`src/rtl/srl_fifo_if.sv`:
```
// Valid/ready stream bundle for srl_fifo: write side (s_*) and read side (m_*).
// The FIFO takes the slave view; the producer/consumer environment takes the master view.
interface srl_fifo_if #(
  parameter int NBITS = 8
);
  logic [NBITS-1:0] s_tdata;
  logic             s_tvalid;
  logic             s_tready;
  logic [NBITS-1:0] m_tdata;
  logic             m_tvalid;
  logic             m_tready;

  modport master (
    output s_tdata, s_tvalid, m_tready,
    input  s_tready, m_tdata, m_tvalid
  );

  modport slave (
    input  s_tdata, s_tvalid, m_tready,
    output s_tready, m_tdata, m_tvalid
  );
endinterface

```
`src/rtl/srl_fifo.sv`:
```
// First-word-fall-through FIFO built from an addressable shift register (srlvec)
// plus a registered output stage; capacity is DEPTH+1 words.
module srlvec #(
  parameter int    NBITS     = 8,
  parameter string USE_SRL16 = "TRUE",
  localparam int   DEPTH     = (USE_SRL16 == "TRUE") ? 16 : 32,
  localparam int   ADDR_BITS = (USE_SRL16 == "TRUE") ? 4 : 5
) (
  input  logic                 clk,
  input  logic                 ce,
  input  logic [ADDR_BITS-1:0] a,
  input  logic [NBITS-1:0]     din,
  output logic [NBITS-1:0]     dout
);
  logic [NBITS-1:0] mem [DEPTH];

  // NOTE: storage has no reset on purpose; an SRL primitive cannot be reset and
  // the control stage never reads an entry that was not written since reset.
  always_ff @(posedge clk) begin
    if (ce) begin
      mem[0] <= din;
      for (int i = 1; i < DEPTH; i++) mem[i] <= mem[i-1];
    end
  end

  assign dout = mem[a];
endmodule

module srl_fifo #(
  parameter int    NBITS     = 8,
  parameter string USE_SRL16 = "TRUE",
  localparam int   DEPTH     = (USE_SRL16 == "TRUE") ? 16 : 32,
  localparam int   ADDR_BITS = (USE_SRL16 == "TRUE") ? 4 : 5
) (
  input  logic               clk,
  input  logic               rst_n,
  srl_fifo_if.slave          bus,
  output logic [ADDR_BITS:0] count
);
  localparam logic [ADDR_BITS:0] ONE     = (ADDR_BITS+1)'(1);
  localparam logic [ADDR_BITS:0] DEPTH_C = (ADDR_BITS+1)'(DEPTH);

  logic [ADDR_BITS:0]   sc, sc_next, sc_m1;
  logic                 out_v, rdy_q;
  logic [NBITS-1:0]     out_d, srl_dout;
  logic [ADDR_BITS-1:0] srl_a;
  logic                 wr, ld, pop;

  assign wr    = bus.s_tvalid && rdy_q;
  assign pop   = out_v && bus.m_tready;
  assign ld    = (sc != '0) && (!out_v || bus.m_tready);
  assign sc_m1 = sc - ONE;
  // Oldest word sits at sc-1; a shift on the same edge as a load moves the next
  // oldest into that slot, so the address never needs a look-ahead.
  assign srl_a = (sc != '0) ? sc_m1[ADDR_BITS-1:0] : '0;

  srlvec #(
    .NBITS    (NBITS),
    .USE_SRL16(USE_SRL16)
  ) u_srl (
    .clk (clk),
    .ce  (wr),
    .a   (srl_a),
    .din (bus.s_tdata),
    .dout(srl_dout)
  );

  // NOTE: every always_comb output gets a default first so no latch is inferred.
  always_comb begin
    sc_next = sc;
    unique case ({wr, ld})
      2'b10:   sc_next = sc + ONE;
      2'b01:   sc_next = sc_m1;
      default: sc_next = sc;
    endcase
  end

  // NOTE: sequential state uses non-blocking assignments only, so every register
  // samples pre-edge values regardless of statement order.
  always_ff @(posedge clk or negedge rst_n) begin
    if (!rst_n) begin
      sc    <= '0;
      out_v <= 1'b0;
      out_d <= '0;
      rdy_q <= 1'b0;
    end else begin
      sc    <= sc_next;
      rdy_q <= (sc_next < DEPTH_C);
      if (ld) begin
        out_d <= srl_dout;
        out_v <= 1'b1;
      end else if (pop) begin
        out_v <= 1'b0;
      end
    end
  end

  assign bus.s_tready = rdy_q;
  assign bus.m_tvalid = out_v;
  assign bus.m_tdata  = out_d;
  assign count        = sc + {{ADDR_BITS{1'b0}}, out_v};
endmodule

```
`src/flat_wrapper.sv`:
```
// flat-port wrapper written by rule: the top's interface ports become plain ports
module srl_fifo_flat 
#(
  parameter int    NBITS     = 8,
  parameter string USE_SRL16 = "    ",
  localparam int   DEPTH     = (USE_SRL16 == "    ") ? 16 : 32,
  localparam int   ADDR_BITS = (USE_SRL16 == "    ") ? 4 : 5
)
  (clk, rst_n, count, bus_s_tdata, bus_s_tvalid, bus_m_tready, bus_s_tready, bus_m_tdata, bus_m_tvalid);
  srl_fifo_if #(.NBITS(NBITS)) bus_i ();
  input  logic clk;
  input  logic rst_n;
  output logic [ADDR_BITS:0] count;
  input wire logic [$bits(bus_i.s_tdata)-1:0] bus_s_tdata;
  input wire logic [$bits(bus_i.s_tvalid)-1:0] bus_s_tvalid;
  input wire logic [$bits(bus_i.m_tready)-1:0] bus_m_tready;
  output wire logic [$bits(bus_i.s_tready)-1:0] bus_s_tready;
  output wire logic [$bits(bus_i.m_tdata)-1:0] bus_m_tdata;
  output wire logic [$bits(bus_i.m_tvalid)-1:0] bus_m_tvalid;
  assign bus_i.s_tdata = bus_s_tdata;
  assign bus_i.s_tvalid = bus_s_tvalid;
  assign bus_i.m_tready = bus_m_tready;
  assign bus_s_tready = bus_i.s_tready;
  assign bus_m_tdata = bus_i.m_tdata;
  assign bus_m_tvalid = bus_i.m_tvalid;
  srl_fifo #(.NBITS(NBITS), .USE_SRL16(USE_SRL16)) u_core (.clk(clk), .rst_n(rst_n), .bus(bus_i), .count(count));
endmodule
```
`config.mk`:
```
export PLATFORM = ihp-sg13g2
export DESIGN_NAME = srl_fifo_flat
export DESIGN_NICKNAME = d
export VERILOG_FILES = /design/src/rtl/srl_fifo_if.sv /design/src/rtl/srl_fifo.sv /design/src/flat_wrapper.sv
export SDC_FILE = /design/constraint.sdc
export NUM_CORES = 1
export LEC_CHECK = 0
export BUFFER_PORTS_ARGS = -buffer_cell sg13g2_buf_2
export CELL_PAD_IN_SITES_DETAIL_PLACEMENT = 1
export CELL_PAD_IN_SITES_GLOBAL_PLACEMENT = 1
export CORE_ASPECT_RATIO = 1.5
export CORE_MARGIN = 24
export CORE_UTILIZATION = 43
export CTS_CLUSTER_DIAMETER = 30
export DETAILED_ROUTE_END_ITERATION = 10
export PLACE_DENSITY_LB_ADDON = 0.15
export SYNTH_ARGS = -nofsm -noshare
export SYNTH_HDL_FRONTEND = slang
export SYNTH_SLANG_ARGS = --single-unit
```
`constraint.sdc`:
```
create_clock -name clk -period 1.3 [get_ports clk]
set_input_delay 0.26 -clock clk [delete_from_list [all_inputs] [get_ports clk]]
set_output_delay 0.26 -clock clk [all_outputs]
set_load 0.01 [all_outputs]
```
==> parameters.txt, run 1 <==
Parameter                              Value

CTS
  CTS tree ... done
  Number of buffers between clock root and the deepest sink ... 3
  Worst-Skew Late Latency ... ~320 ps
  Clk sink count ... 272
  CTS buffer count ... 86
  Hold buffers post-CTS ... 0
  Clock root buffer ... sg13g2_buf_16
  CTS H-tree depth ... 4
  Clock transition at the registers of the reported paths ... roughly 20 ps

Synth
  Synth Area per Inst ... 20.0 sq um
  Cell type with the largest total area after synthesis ... sg13g2_dfrbpq_1
  Total of warnings raised by yosys ... 1
  Main area contributors after synthesis ... sg13g2_dfrbpq_1 54%, sg13g2_mux2_1 19%, sg13g2_o21ai_1 5.0%
  Share of synthesized area occupied by flip-flops and latches ... 0.541
  Dominant register cell in the synthesized netlist ... sg13g2_dfrbpq_1
  Dominant cell by count in the synthesized netlist ... sg13g2_dfrbpq_1
  Most common library cells after synthesis ... 272 x sg13g2_dfrbpq_1, 259 x sg13g2_mux2_1, 136 x sg13g2_o21ai_1
  Gate Count Post-Synth ... roughly 1200
  Synthesized flop and latch total ... roughly 270
  Synth Cell Area ... 0.0246 sq mm
  Number of distinct library cell variants in the gate-level netlist after synthesis ... 38
  Area share of the largest cell type after synthesis ... 0.541

Setup path
  Worst endpoint required time ... 1480 ps
  Critical Path End Type ... flop
  Arrival time reported for the critical path endpoint ... between 1500 and 2000 ps
  Worst reg2reg endpoint ... u_core.bus.m_tdata[0]
  Reg2reg path depth ... 11
  Register-to-register setup slack ... -300 ps
  Kind of start point of the critical path ... flop
  CP max stage cell ... sg13g2_dfrbpq_2
  Largest stage delay, worst path ... between 200 and 250 ps
  Critical Path Fanout Max ... 6
  Beginning of the critical path ... u_core.sc[2]
  Startpoint of the most critical register-to-register path ... u_core.sc[2]
  Top cell by count, worst path ... sg13g2_buf_1
  Ordered list of cells on the worst path ... buf_2 > buf_8 > nor3_2 > buf_1 > buf_1 > buf_1 > a21oi_1 > nor2_2 > a221oi_1 > or3_1 > a22oi_1
  Type of the worst setup path ... flop to flop

Floorplan
  Chip width ... between 200 and 250 um
  Tap cells ... 0
  Core area ... 0.0561 sq mm
  Number of top-level pins ... 27
  Initial Utilization ... 0.439
  Number of placement rows ... 76
  Die extent in y ... 341 um
  Die area ... roughly 0.083 sq mm

Layout
  Final design instance area without fill ... between 0.03 and 0.04 sq mm
  Number of nets in the final layout ... 1860
  Post-layout utilization of the core ... 0.627
  Number of antenna cells inserted ... 0
  Fraction of final layout cells sized beyond drive strength 1 ... 0.210
  Area added between synthesis and finish ... 42.9%

Route
  Total wire length ... 63.9 mm
  Via Count ... 11500
  Drt drc ... 0
  Routed wire per std cell ... 33.5 um
  Number of vias per cell after detailed routing ... approximately 6.0
  Detailed-router iteration count before antenna repair ... 4
  Number of routed nets with antenna violations ... 0
  Initial drt markers ... between 700 and 800

Timing
  Final period utilization ... 1.23
  Timing-limited maximum frequency ... 624 MHz
  Worst slew pin tran ... about 230 ps
  Unrepaired setup endpoints after global routing ... true
  Final critical delay including setup and external delays ... around 1600 ps
  Sum of negative setup slack ... -3590 ps
  Setup violation total in the final timing report ... 19
  Relative max-transition margin ... 0.908
  Worst clock skew ... 7.86 ps
  Max Slew Vio Count ... 0
  Final worst-path setup slack ... -302 ps
  Final Hold Viols ... 0
  Number of max-fanout violations in the final report ... 1

Place
  RePlAce Congestion ... approximately 0.47
  Placed inst area ... 0.0289 sq mm
  Final HPWL DP ... about 46 mm
  Port bufs ... 26

Pwr
  Internal power consumption ... around 0.036 W
  Total power per unit cell area ... 1390 mW/mm^2
  Combinational cell fraction of total power ... 0.308
  NetSw ... about 0.014 W
  Leakage power summed over all cells ... ~1400 nW
  Sw Share ... 0.276
  Max IR drop VDD ... 28.3 mV
  Clock network fraction of total power ... 0.324
  Total power draw ... around 0.05 W
  Seq pwr share ... 0.367

Global routing
  Tot GR Track Use ... 0.0997
  First-pass GRT wire length ... roughly 93 mm
  Via count of the first global-routing pass ... ~12000
  Pin count of the biggest net entering global routing ... 17
  Number of antenna violations at the first check in global routing ... 0
  Total global routing overflow ... 0

Outcome
  Failing checks ... fanout limit, setup timing
  Outcome ... complete, but fails checks

Min path
  Hold path start ... bus_s_tdata[5]
  Hold EP ... u_core.u_srl.mem[0][5]
  HP Class ... input port to flop
  Hold path cells ... 2

Flow run
  Number of max-cap violations ... 0
-- how the worst max path moves through the flow --
stage | end | slack (ps) | cells after the start
floorplan | u_core.bus.m_tdata[0] | -80 | 10
global placement | u_core.bus.m_tdata[3] | -300 | 10
detailed placement | u_core.bus.m_tdata[3] | -350 | 10
CTS | u_core.bus.m_tdata[2] | -260 | 10
global route | u_core.bus.m_tdata[0] | -370 | 10
finish | u_core.bus.m_tdata[0] | -300 | 11
-- metal layers --
layer   global-route usage  vias to the layer above  wire [um]
Metal3               0.133                      441      23300
Metal4              0.0107                        7       4030
Metal2               0.270                     5400      36500
Metal5                   0                        -         65
Metal1                   -                     5682          -
-- registers in the layout, summed over array words and instances, names as in the netlist --
name and count:
u_core.bus.s_tready 1, u_core.sc 6, u_core.bus.m_tvalid 1, u_core.u_srl.mem 256
u_core.bus.m_tdata 8
-- critical path: cells and delay by family (launching register included) --
family,cells,cell delay [ps]
AO/OA/AOI/OAI,3,300
buffers and inverters,5,500
flip-flops,1,230
AND/OR/NAND/NOR,3,430
-- area by class of cell --
class                      count  area (sq um)
multi-input combinational    831         10400
clock buffer                 113          4800
timing repair buffer         371          4390
clock inverter                35           263
inverter                      30           183
sequential                   272         13300
tie                          256          1860
fill                        3315         20900
-- power by group through the flow --
| stage | clock network, W | registers [W] | logic (W) |
|---|---|---|---|
| global route | 0.0164 | 0.0184 | 0.0162 |
| global placement | 0 | 0.0180 | 0.0128 |
| finish | 0.0159 | 0.0180 | 0.0151 |
| CTS | 0.0160 | 0.0181 | 0.0142 |
| floorplan | 0 | 0.0171 | 0.00780 |
| detailed placement | 0 | 0.0181 | 0.0130 |
-- what timing repair did --
item,4_1_cts,5_1_grt
setup endpoints to repair,20,20
resized for setup,90,45
setup buffers,33,26
pin swaps,33,44
-- cell families (layout without fill, tap and decap cells) --
group	count (synthesis)	in the layout	synth area share
AOI/OAI and AO/OA	254	254	0.105
and+or+nand+nor	303	303	0.107
xor gates and xnor gates	12	12	0.00708
buffers and inverters	124	549	0.0446
other	1	256	0.000295
muxes	262	262	0.196
DFF	272	272	0.541
-- layout by cell type, fill, tap and decap left out, types with 20 or more instances in the layout --
| cell | Yosys | routed |
|---|---|---|
| sg13g2_a21oi_1 | 51 | 46 |
| sg13g2_a221oi_1 | 38 | 38 |
| sg13g2_a22oi_1 | 22 | 22 |
| sg13g2_and2_1 | 24 | 21 |
| sg13g2_buf_1 | 52 | 166 |
| sg13g2_buf_16 | 0 | 105 |
| sg13g2_buf_2 | 23 | 108 |
| sg13g2_buf_4 | 11 | 26 |
| sg13g2_buf_8 | 8 | 79 |
| sg13g2_dfrbpq_1 | 272 | 268 |
| sg13g2_inv_1 | 30 | 36 |
| sg13g2_inv_2 | 0 | 20 |
| sg13g2_mux2_1 | 259 | 258 |
| sg13g2_nand2_1 | 97 | 88 |
| sg13g2_nand2b_1 | 28 | 28 |
| sg13g2_nand3_1 | 33 | 33 |
| sg13g2_nor2_1 | 51 | 38 |
| sg13g2_o21ai_1 | 136 | 136 |
| sg13g2_tiehi | 1 | 256 |
-- stage by stage --
stage | setup slack (ps) | instances | hold WS (ps)
2_1_floorplan | -80.2 | 1483 | 270
3_3_place_gp | -298 | 1707 | 287
3_5_place_dp | -351 | 1707 | 293
4_1_cts | -262 | 1887 | 102
5_1_grt | -370 | 1908 | 98.4
6_report | -302 | 1908 | 132
Power figures use the tool's default switching activity.
==> run 2, diff against run 1 <==
--- a/config.mk
+++ b/config.mk
@@ -13,7 +13,7 @@
 export CORE_UTILIZATION = 43
 export CTS_CLUSTER_DIAMETER = 30
 export DETAILED_ROUTE_END_ITERATION = 10
-export PLACE_DENSITY_LB_ADDON = 0.15
+export PLACE_DENSITY_LB_ADDON = 0.05
 export SYNTH_ARGS = -nofsm -noshare
 export SYNTH_HDL_FRONTEND = slang
 export SYNTH_SLANG_ARGS = --single-unit
==> run 2 against run 1 <==
Net effect:
- first-iteration DRC count is 16% lower
- highest routed layer unchanged
- sequential power hardly changed
- sequential share of layout area is 0.62 points higher
- critical endpoint is now u_core.bus.m_tdata[6]
- sequential cell count stayed put
- the flow still finishes with violations (fanout limit, setup timing)
- via count is 2.1% lower
- wire length is 2.0% lower
- clock skew is 1.3 ps lower
- fmax is 0.89% higher
- register-to-register slack hardly changed
- worst hold slack better by 0.50 ps
- combinational power is 7% lower
- die area stayed put
==> parameters.txt, run 2 (same netlist as run 1, synthesis figures left out) <==
Parameter                              Value

Outcome
  Outcome ... complete, but fails checks
  Failing checks ... fanout limit, setup timing

Layout
  Area occupied by registers ... between 0.01 and 0.015 sq mm
  Fraction of final layout cells sized beyond drive strength 1 ... 0.194
  Register containing the most flip-flops in the final layout ... u_core.u_srl.mem
  Commonest non-fill, non-tap cells in the layout ... 267 x sg13g2_dfrbpq_1, 258 x sg13g2_mux2_1, 256 x sg13g2_tiehi
  # fillers ... 3365
  Final design instance area without fill ... around 0.035 sq mm
  Area of the multi-input gates ... just over 0.01 sq mm
  Flip-flop count of the largest register, all copies and words added ... ~260
  Number of antenna cells inserted ... 0
  Post-layout utilization of the core ... 0.617
  Most common cell after layout, fill and taps aside ... sg13g2_dfrbpq_1
  Area added between synthesis and finish ... 40.7%
  Number of nets in the final layout ... about 1900

Timing
  Worst slew pin tran ... between 200 and 300 ps
  Worst clock skew ... about 6.5 ps
  Final-layout worst hold slack ... about 130 ps
  Final critical delay including setup and external delays ... between 1500 and 2000 ps
  Number of max-fanout violations in the final report ... 1
  Final period utilization ... 1.22
  Unrepaired setup endpoints after global routing ... true
  Final worst-path setup slack ... -287 ps
  Setup violation total in the final timing report ... 17
  Max Slew Vio Count ... 0
  Relative max-transition margin ... 0.896
  Final Hold Viols ... 0
  Timing-limited maximum frequency ... approximately 630 MHz

Global routing
  Via count of the first global-routing pass ... around 12000
  First-pass GRT wire length ... a little over 90 mm
  Number of antenna violations at the first check in global routing ... 0
  Tot GR Track Use ... 0.100
  Total global routing overflow ... 0
  Pin count of the biggest net entering global routing ... 17

Setup path
  Register-to-register setup slack ... -290 ps
  Kind of start point of the critical path ... flop
  Worst reg2reg endpoint ... u_core.bus.m_tdata[6]
  CP endpoint ... u_core.bus.m_tdata[6]
  Arrival time reported for the critical path endpoint ... ~1800 ps
  Type of the worst setup path ... flop to flop
  Beginning of the critical path ... u_core.sc[0]
  Reg2reg path depth ... 10
  Worst endpoint required time ... approximately 1500 ps
  Critical Path Fanout Max ... 5
  Startpoint of the most critical register-to-register path ... u_core.sc[0]
  Critical Path End Type ... flop

Pwr
  Max IR drop VDD ... approximately 38 mV
  Leakage power summed over all cells ... 1470 nW
  Total power per unit cell area ... between 1000 and 1500 mW/mm^2

CTS
  Clk sink count ... 272
  Clock transition at the registers of the reported paths ... ~20 ps
  CTS buffer count ... 89
  CTS H-tree depth ... 4
  Number of buffers between clock root and the deepest sink ... 3
  CTS tree ... done
  Worst-Skew Late Latency ... roughly 320 ps
  Clock root buffer ... sg13g2_buf_16

Place
  Port bufs ... 26
  Final HPWL DP ... 46.9 mm
  Placed inst area ... about 0.029 sq mm
  RePlAce Congestion ... around 0.46

Route
  Drt drc ... 0
  Routed wire per std cell ... about 33 um
  Via Count ... 11300
  Detailed-router iteration count before antenna repair ... 5
  Initial drt markers ... around 650
  Number of routed nets with antenna violations ... 0
  Number of vias per cell after detailed routing ... 5.95
  Total wire length ... between 60 and 70 mm

Floorplan
  Die extent in y ... 341 um
  Chip width ... 243 um
  Core area ... approximately 0.056 sq mm
  Number of placement rows ... between 70 and 80
  Die area ... slightly above 0.08 sq mm
  Tap cells ... 0
  Initial Utilization ... 0.439
  Number of top-level pins ... 27

Min path
  HP Class ... input port to flop

Flow run
  Number of max-cap violations ... 0
==> run 2: cell count changes in the layout (fill, tap and decap cells not counted), moves of 2 or more <==
cell,delta
sg13g2_buf_8,-21
sg13g2_buf_1,+7
sg13g2_inv_1,+7
sg13g2_inv_4,-7
sg13g2_inv_2,+3
sg13g2_nor2_1,+3
sg13g2_nor2_2,-3
sg13g2_buf_16,-2
sg13g2_buf_4,+2
sg13g2_nand2_1,+2
sg13g2_nand2_2,-2
sg13g2_nor3_1,+2
sg13g2_nor3_2,-2
==> run 2: worst min path at each step <==
stage / start / depth (start not counted) / to
6_report: bus_s_tdata[0] / 2 / u_core.u_srl.mem[0][0]
5_1_grt: bus_s_tdata[1] / 2 / u_core.u_srl.mem[0][1]
4_1_cts: bus_s_tdata[1] / 2 / u_core.u_srl.mem[0][1]
3_5_place_dp: u_core.u_srl.mem[30][2] / 2 / u_core.u_srl.mem[31][2]
3_3_place_gp: u_core.u_srl.mem[30][2] / 2 / u_core.u_srl.mem[30][2]
2_1_floorplan: u_core.u_srl.mem[0][0] / 2 / u_core.u_srl.mem[1][0]
==> run 2: power by group <==
group	switching, W	internal, W
clock network	0.00398	0.0116
logic	0.00706	0.00703
registers	0.00201	0.0160
==> run 2: per-stage QoR <==
stage          total power, W  TNS, ps  cells  worst slack (ps)
2_1_floorplan          0.0249     -215   1483             -80.2
3_3_place_gp           0.0304    -3220   1712              -308
3_5_place_dp           0.0307    -5080   1714              -345
4_1_cts                0.0476    -3010   1885              -261
5_1_grt                0.0498    -4980   1898              -373
6_report               0.0477    -3530   1898              -287
==> run 2: timing repair <==
item,in CTS,in global routing
setup endpoints to repair,41,20
hold buffers,0,0
resized for setup,93,30
pin swaps,38,30
setup buffers,26,18
==> run 2: cell type report <==
type | count | area share
clock buffers | 109 | 0.136
inverters | 30 | 0.00529
repair buffers | 362 | 0.115
multi-input cells | 831 | 0.298
clock inverters | 38 | 0.00713
tie cells | 256 | 0.0537
flip-flops and latches | 272 | 0.385
==> run 2: per-layer routing <==
layer | up-vias | GRT usage | share of wire | wire length [um]
Metal2 | 5295 | 0.271 | 0.57 | 35600
Metal1 | 5678 | - | - | -
Metal3 | 313 | 0.138 | 0.38 | 23800
Metal5 | - | 0 | 0.00011 | 7
Metal4 | 2 | 0.00474 | 0.051 | 3180
==> run 2: critical path, stage by stage (launching register included) <==
cell             delay [ps]
sg13g2_dfrbpq_2         220
sg13g2_buf_1            110
sg13g2_o21ai_1          140
sg13g2_o21ai_1          140
sg13g2_buf_8            130
sg13g2_buf_2            110
sg13g2_o21ai_1          110
sg13g2_nand4_1          220
sg13g2_a22oi_1          140
sg13g2_o21ai_1           80
sg13g2_o21ai_1           50
==> run 3, diff against run 2 <==
--- a/config.mk
+++ b/config.mk
@@ -5,7 +5,6 @@
 export SDC_FILE = /design/constraint.sdc
 export NUM_CORES = 1
 export LEC_CHECK = 0
-export BUFFER_PORTS_ARGS = -buffer_cell sg13g2_buf_2
 export CELL_PAD_IN_SITES_DETAIL_PLACEMENT = 1
 export CELL_PAD_IN_SITES_GLOBAL_PLACEMENT = 1
 export CORE_ASPECT_RATIO = 1.5
@@ -13,6 +12,7 @@
 export CORE_UTILIZATION = 43
 export CTS_CLUSTER_DIAMETER = 30
 export DETAILED_ROUTE_END_ITERATION = 10
+export DONT_BUFFER_PORTS = 1
 export PLACE_DENSITY_LB_ADDON = 0.05
 export SYNTH_ARGS = -nofsm -noshare
 export SYNTH_HDL_FRONTEND = slang
==> run 3 against run 2 <==
Net effect:
- the run still ends with fanout limit, setup timing unresolved
- critical path type unchanged
- critical path depth up 1
- largest cell class unchanged
- sequential power about the same
- sequential cell count unchanged
- final area down 2.9%
- first-iteration DRC count up 17%
==> parameters.txt, run 3 (same netlist as run 1, synthesis figures left out) <==
Parameter                              Value

Outcome
  Outcome ... complete, but fails checks
  Failing checks ... fanout limit, setup timing

Floorplan
  Number of placement rows ... 76
  Die area ... 0.0830 sq mm
  Initial Utilization ... 0.439
  Tap cells ... 0
  Number of top-level pins ... 27
  Core area ... roughly 0.056 sq mm
  Chip width ... around 240 um
  Die extent in y ... roughly 340 um

Timing
  Final period utilization ... 1.22
  Setup violation total in the final timing report ... 19
  Worst clock skew ... between 8 and 9 ps
  Unrepaired setup endpoints after global routing ... true
  Number of max-fanout violations in the final report ... 1
  Final Hold Viols ... 0
  Sum of negative setup slack ... -3880 ps
  Timing-limited maximum frequency ... ~630 MHz
  Worst slew pin tran ... between 200 and 250 ps
  Final worst-path setup slack ... -281 ps
  Relative max-transition margin ... 0.903
  Final critical delay including setup and external delays ... roughly 1600 ps
  Max Slew Vio Count ... 0

Setup path
  Largest stage delay, worst path ... about 220 ps
  Type of the worst setup path ... flop to flop
  Register-to-register setup slack ... -280 ps
  CP max stage cell ... sg13g2_dfrbpq_2
  Startpoint of the most critical register-to-register path ... u_core.sc[0]
  CP endpoint ... u_core.sc[3]
  Critical Path End Type ... flop
  Number of cells on the critical path ... 11
  Reg2reg path depth ... 11
  Worst endpoint required time ... 1480 ps
  Arrival time reported for the critical path endpoint ... about 1800 ps
  Buffers & Inverters on Critical Path ... 6
  Top cell by count, worst path ... sg13g2_buf_2
  Family with the most delay on the worst path ... buffers and inverters
  Kind of start point of the critical path ... flop
  Worst reg2reg endpoint ... u_core.sc[3]
  Ordered list of cells on the worst path ... buf_1 > buf_2 > buf_8 > or3_1 > o21ai_1 > buf_2 > buf_1 > nor2_2 > buf_2 > a22oi_1 > xnor2_1
  Critical Path Fanout Max ... 6
  Beginning of the critical path ... u_core.sc[0]

CTS
  Clock transition at the registers of the reported paths ... around 20 ps
  CTS buffer count ... 80
  Clk sink count ... between 200 and 300
  Clock root buffer ... sg13g2_buf_16
  Hold buffers post-CTS ... 0
  CTS tree ... done
  Worst-Skew Late Latency ... approximately 310 ps
  CTS H-tree depth ... 4
  Number of buffers between clock root and the deepest sink ... 3

Route
  Detailed-router iteration count before antenna repair ... 5
  Via Count ... between 10000 and 15000
  Initial drt markers ... about 760
  Total wire length ... 62.8 mm
  Number of vias per cell after detailed routing ... approximately 6
  Drt drc ... 0
  Number of routed nets with antenna violations ... 0
  Routed wire per std cell ... approximately 34 um

Layout
  Register containing the most flip-flops in the final layout ... u_core.u_srl.mem
  Fraction of final layout cells sized beyond drive strength 1 ... 0.172
  Area added between synthesis and finish ... 36.5%
  Flip-flop count of the largest register, all copies and words added ... roughly 260
  Commonest non-fill, non-tap cells in the layout ... 266 x sg13g2_dfrbpq_1, 258 x sg13g2_mux2_1, 256 x sg13g2_tiehi
  Cell Count, Final, Fillers Out ... roughly 1800
  Most common cell after layout, fill and taps aside ... sg13g2_dfrbpq_1
  Number of antenna cells inserted ... 0
  Number of nets in the final layout ... roughly 1800

Pwr
  NetSw ... roughly 0.013 W
  Total power draw ... approximately 0.046 W
  Total power per unit cell area ... around 1400 mW/mm^2
  Max IR drop VDD ... between 20 and 30 mV
  Internal power consumption ... between 0.03 and 0.04 W
  Combinational cell fraction of total power ... 0.304
  Seq pwr share ... 0.398
  Sw Share ... 0.279
  Leakage power summed over all cells ... 1530 nW
  Clock network fraction of total power ... 0.298

Global routing
  Tot GR Track Use ... 0.0996
  Pin count of the biggest net entering global routing ... 17
  Number of antenna violations at the first check in global routing ... 0
  Via count of the first global-routing pass ... 11500
  First-pass GRT wire length ... a little over 90 mm
  Total global routing overflow ... 0

Place
  Port bufs ... 0
  RePlAce Congestion ... 0.475
  Worst setup slack after placement ... -440 ps
  Final HPWL DP ... roughly 47 mm
  DP Cell Count ... 1674

Min path
  HP Class ... input port to async pin

Flow run
  Number of max-cap violations ... 0
==> run 3: worst reg2reg max path: stages (launching register included) <==
cell and delay [ps]:
sg13g2_dfrbpq_2 220, sg13g2_buf_1 100, sg13g2_buf_2 90, sg13g2_buf_8 80, sg13g2_or3_1 170, sg13g2_o21ai_1 200
sg13g2_buf_2 160, sg13g2_buf_1 90, sg13g2_nor2_2 40, sg13g2_buf_2 90, sg13g2_a22oi_1 100, sg13g2_xnor2_1 110
==> run 3: per-stage QoR <==
step | hold slack, ps | utilization | instance area, sq um
after floorplan | 270 | - | 26500
after global placement | 287 | 0.507 | 28400
after detailed placement | 289 | 0.507 | 28400
after CTS | 31.1 | 0.590 | 33100
after global routing | 27.4 | 0.599 | 33600
final | 52.2 | 0.599 | 33600
==> run 3: what timing repair did <==
| action | in CTS | in global routing |
|---|---|---|
| gates resized for setup | 65 | 71 |
| pin swaps | 19 | 45 |
| hold endpoints to repair | 0 | 0 |
| setup endpoints to repair | 27 | 20 |
| setup buffers | 19 | 21 |
| gates cloned | 0 | 0 |
==> run 3: layout make-up <==
class / instances / area [sq um]
fillers: 3356 / 22500
flip-flops and latches: 272 / 13300
multi-input cells: 831 / 10300
inverters: 30 / 191
clock inverters: 27 / 183
clock buffers: 93 / 4020
tie cells: 256 / 1860
repair buffers: 319 / 3680
==> run 3: worst min-delay path by stage <==
stage	start	endpoint	slack [ps]	cells after the start
floorplan	u_core.u_srl.mem[0][0]	u_core.u_srl.mem[1][0]	270	2
global placement	u_core.u_srl.mem[6][7]	u_core.u_srl.mem[6][7]	290	2
detailed placement	u_core.u_srl.mem[30][2]	u_core.u_srl.mem[30][2]	290	2
CTS	bus_s_tdata[1]	u_core.u_srl.mem[0][1]	30	1
global route	rst_n	u_core.sc[2]	30	0
finish	rst_n	u_core.sc[2]	50	0
==> run 3: metal layers <==
layer	vias up	part of all wire	GRT usage	wire length (um)
Metal3	340	0.38	0.138	24000
Metal1	5536	-	-	-
Metal2	5194	0.57	0.272	35800
Metal4	2	0.047	0.00211	2980
Metal5	-	0.00030	0	19
==> run 3: power groups by stage <==
stage	Sequential [W]	Combinational, W	Clock (W)
floorplan	0.0171	0.00780	0
global placement	0.0182	0.0121	0
detailed placement	0.0183	0.0122	0
CTS	0.0183	0.0129	0.0137
global route	0.0186	0.0149	0.0141
finish	0.0182	0.0139	0.0136
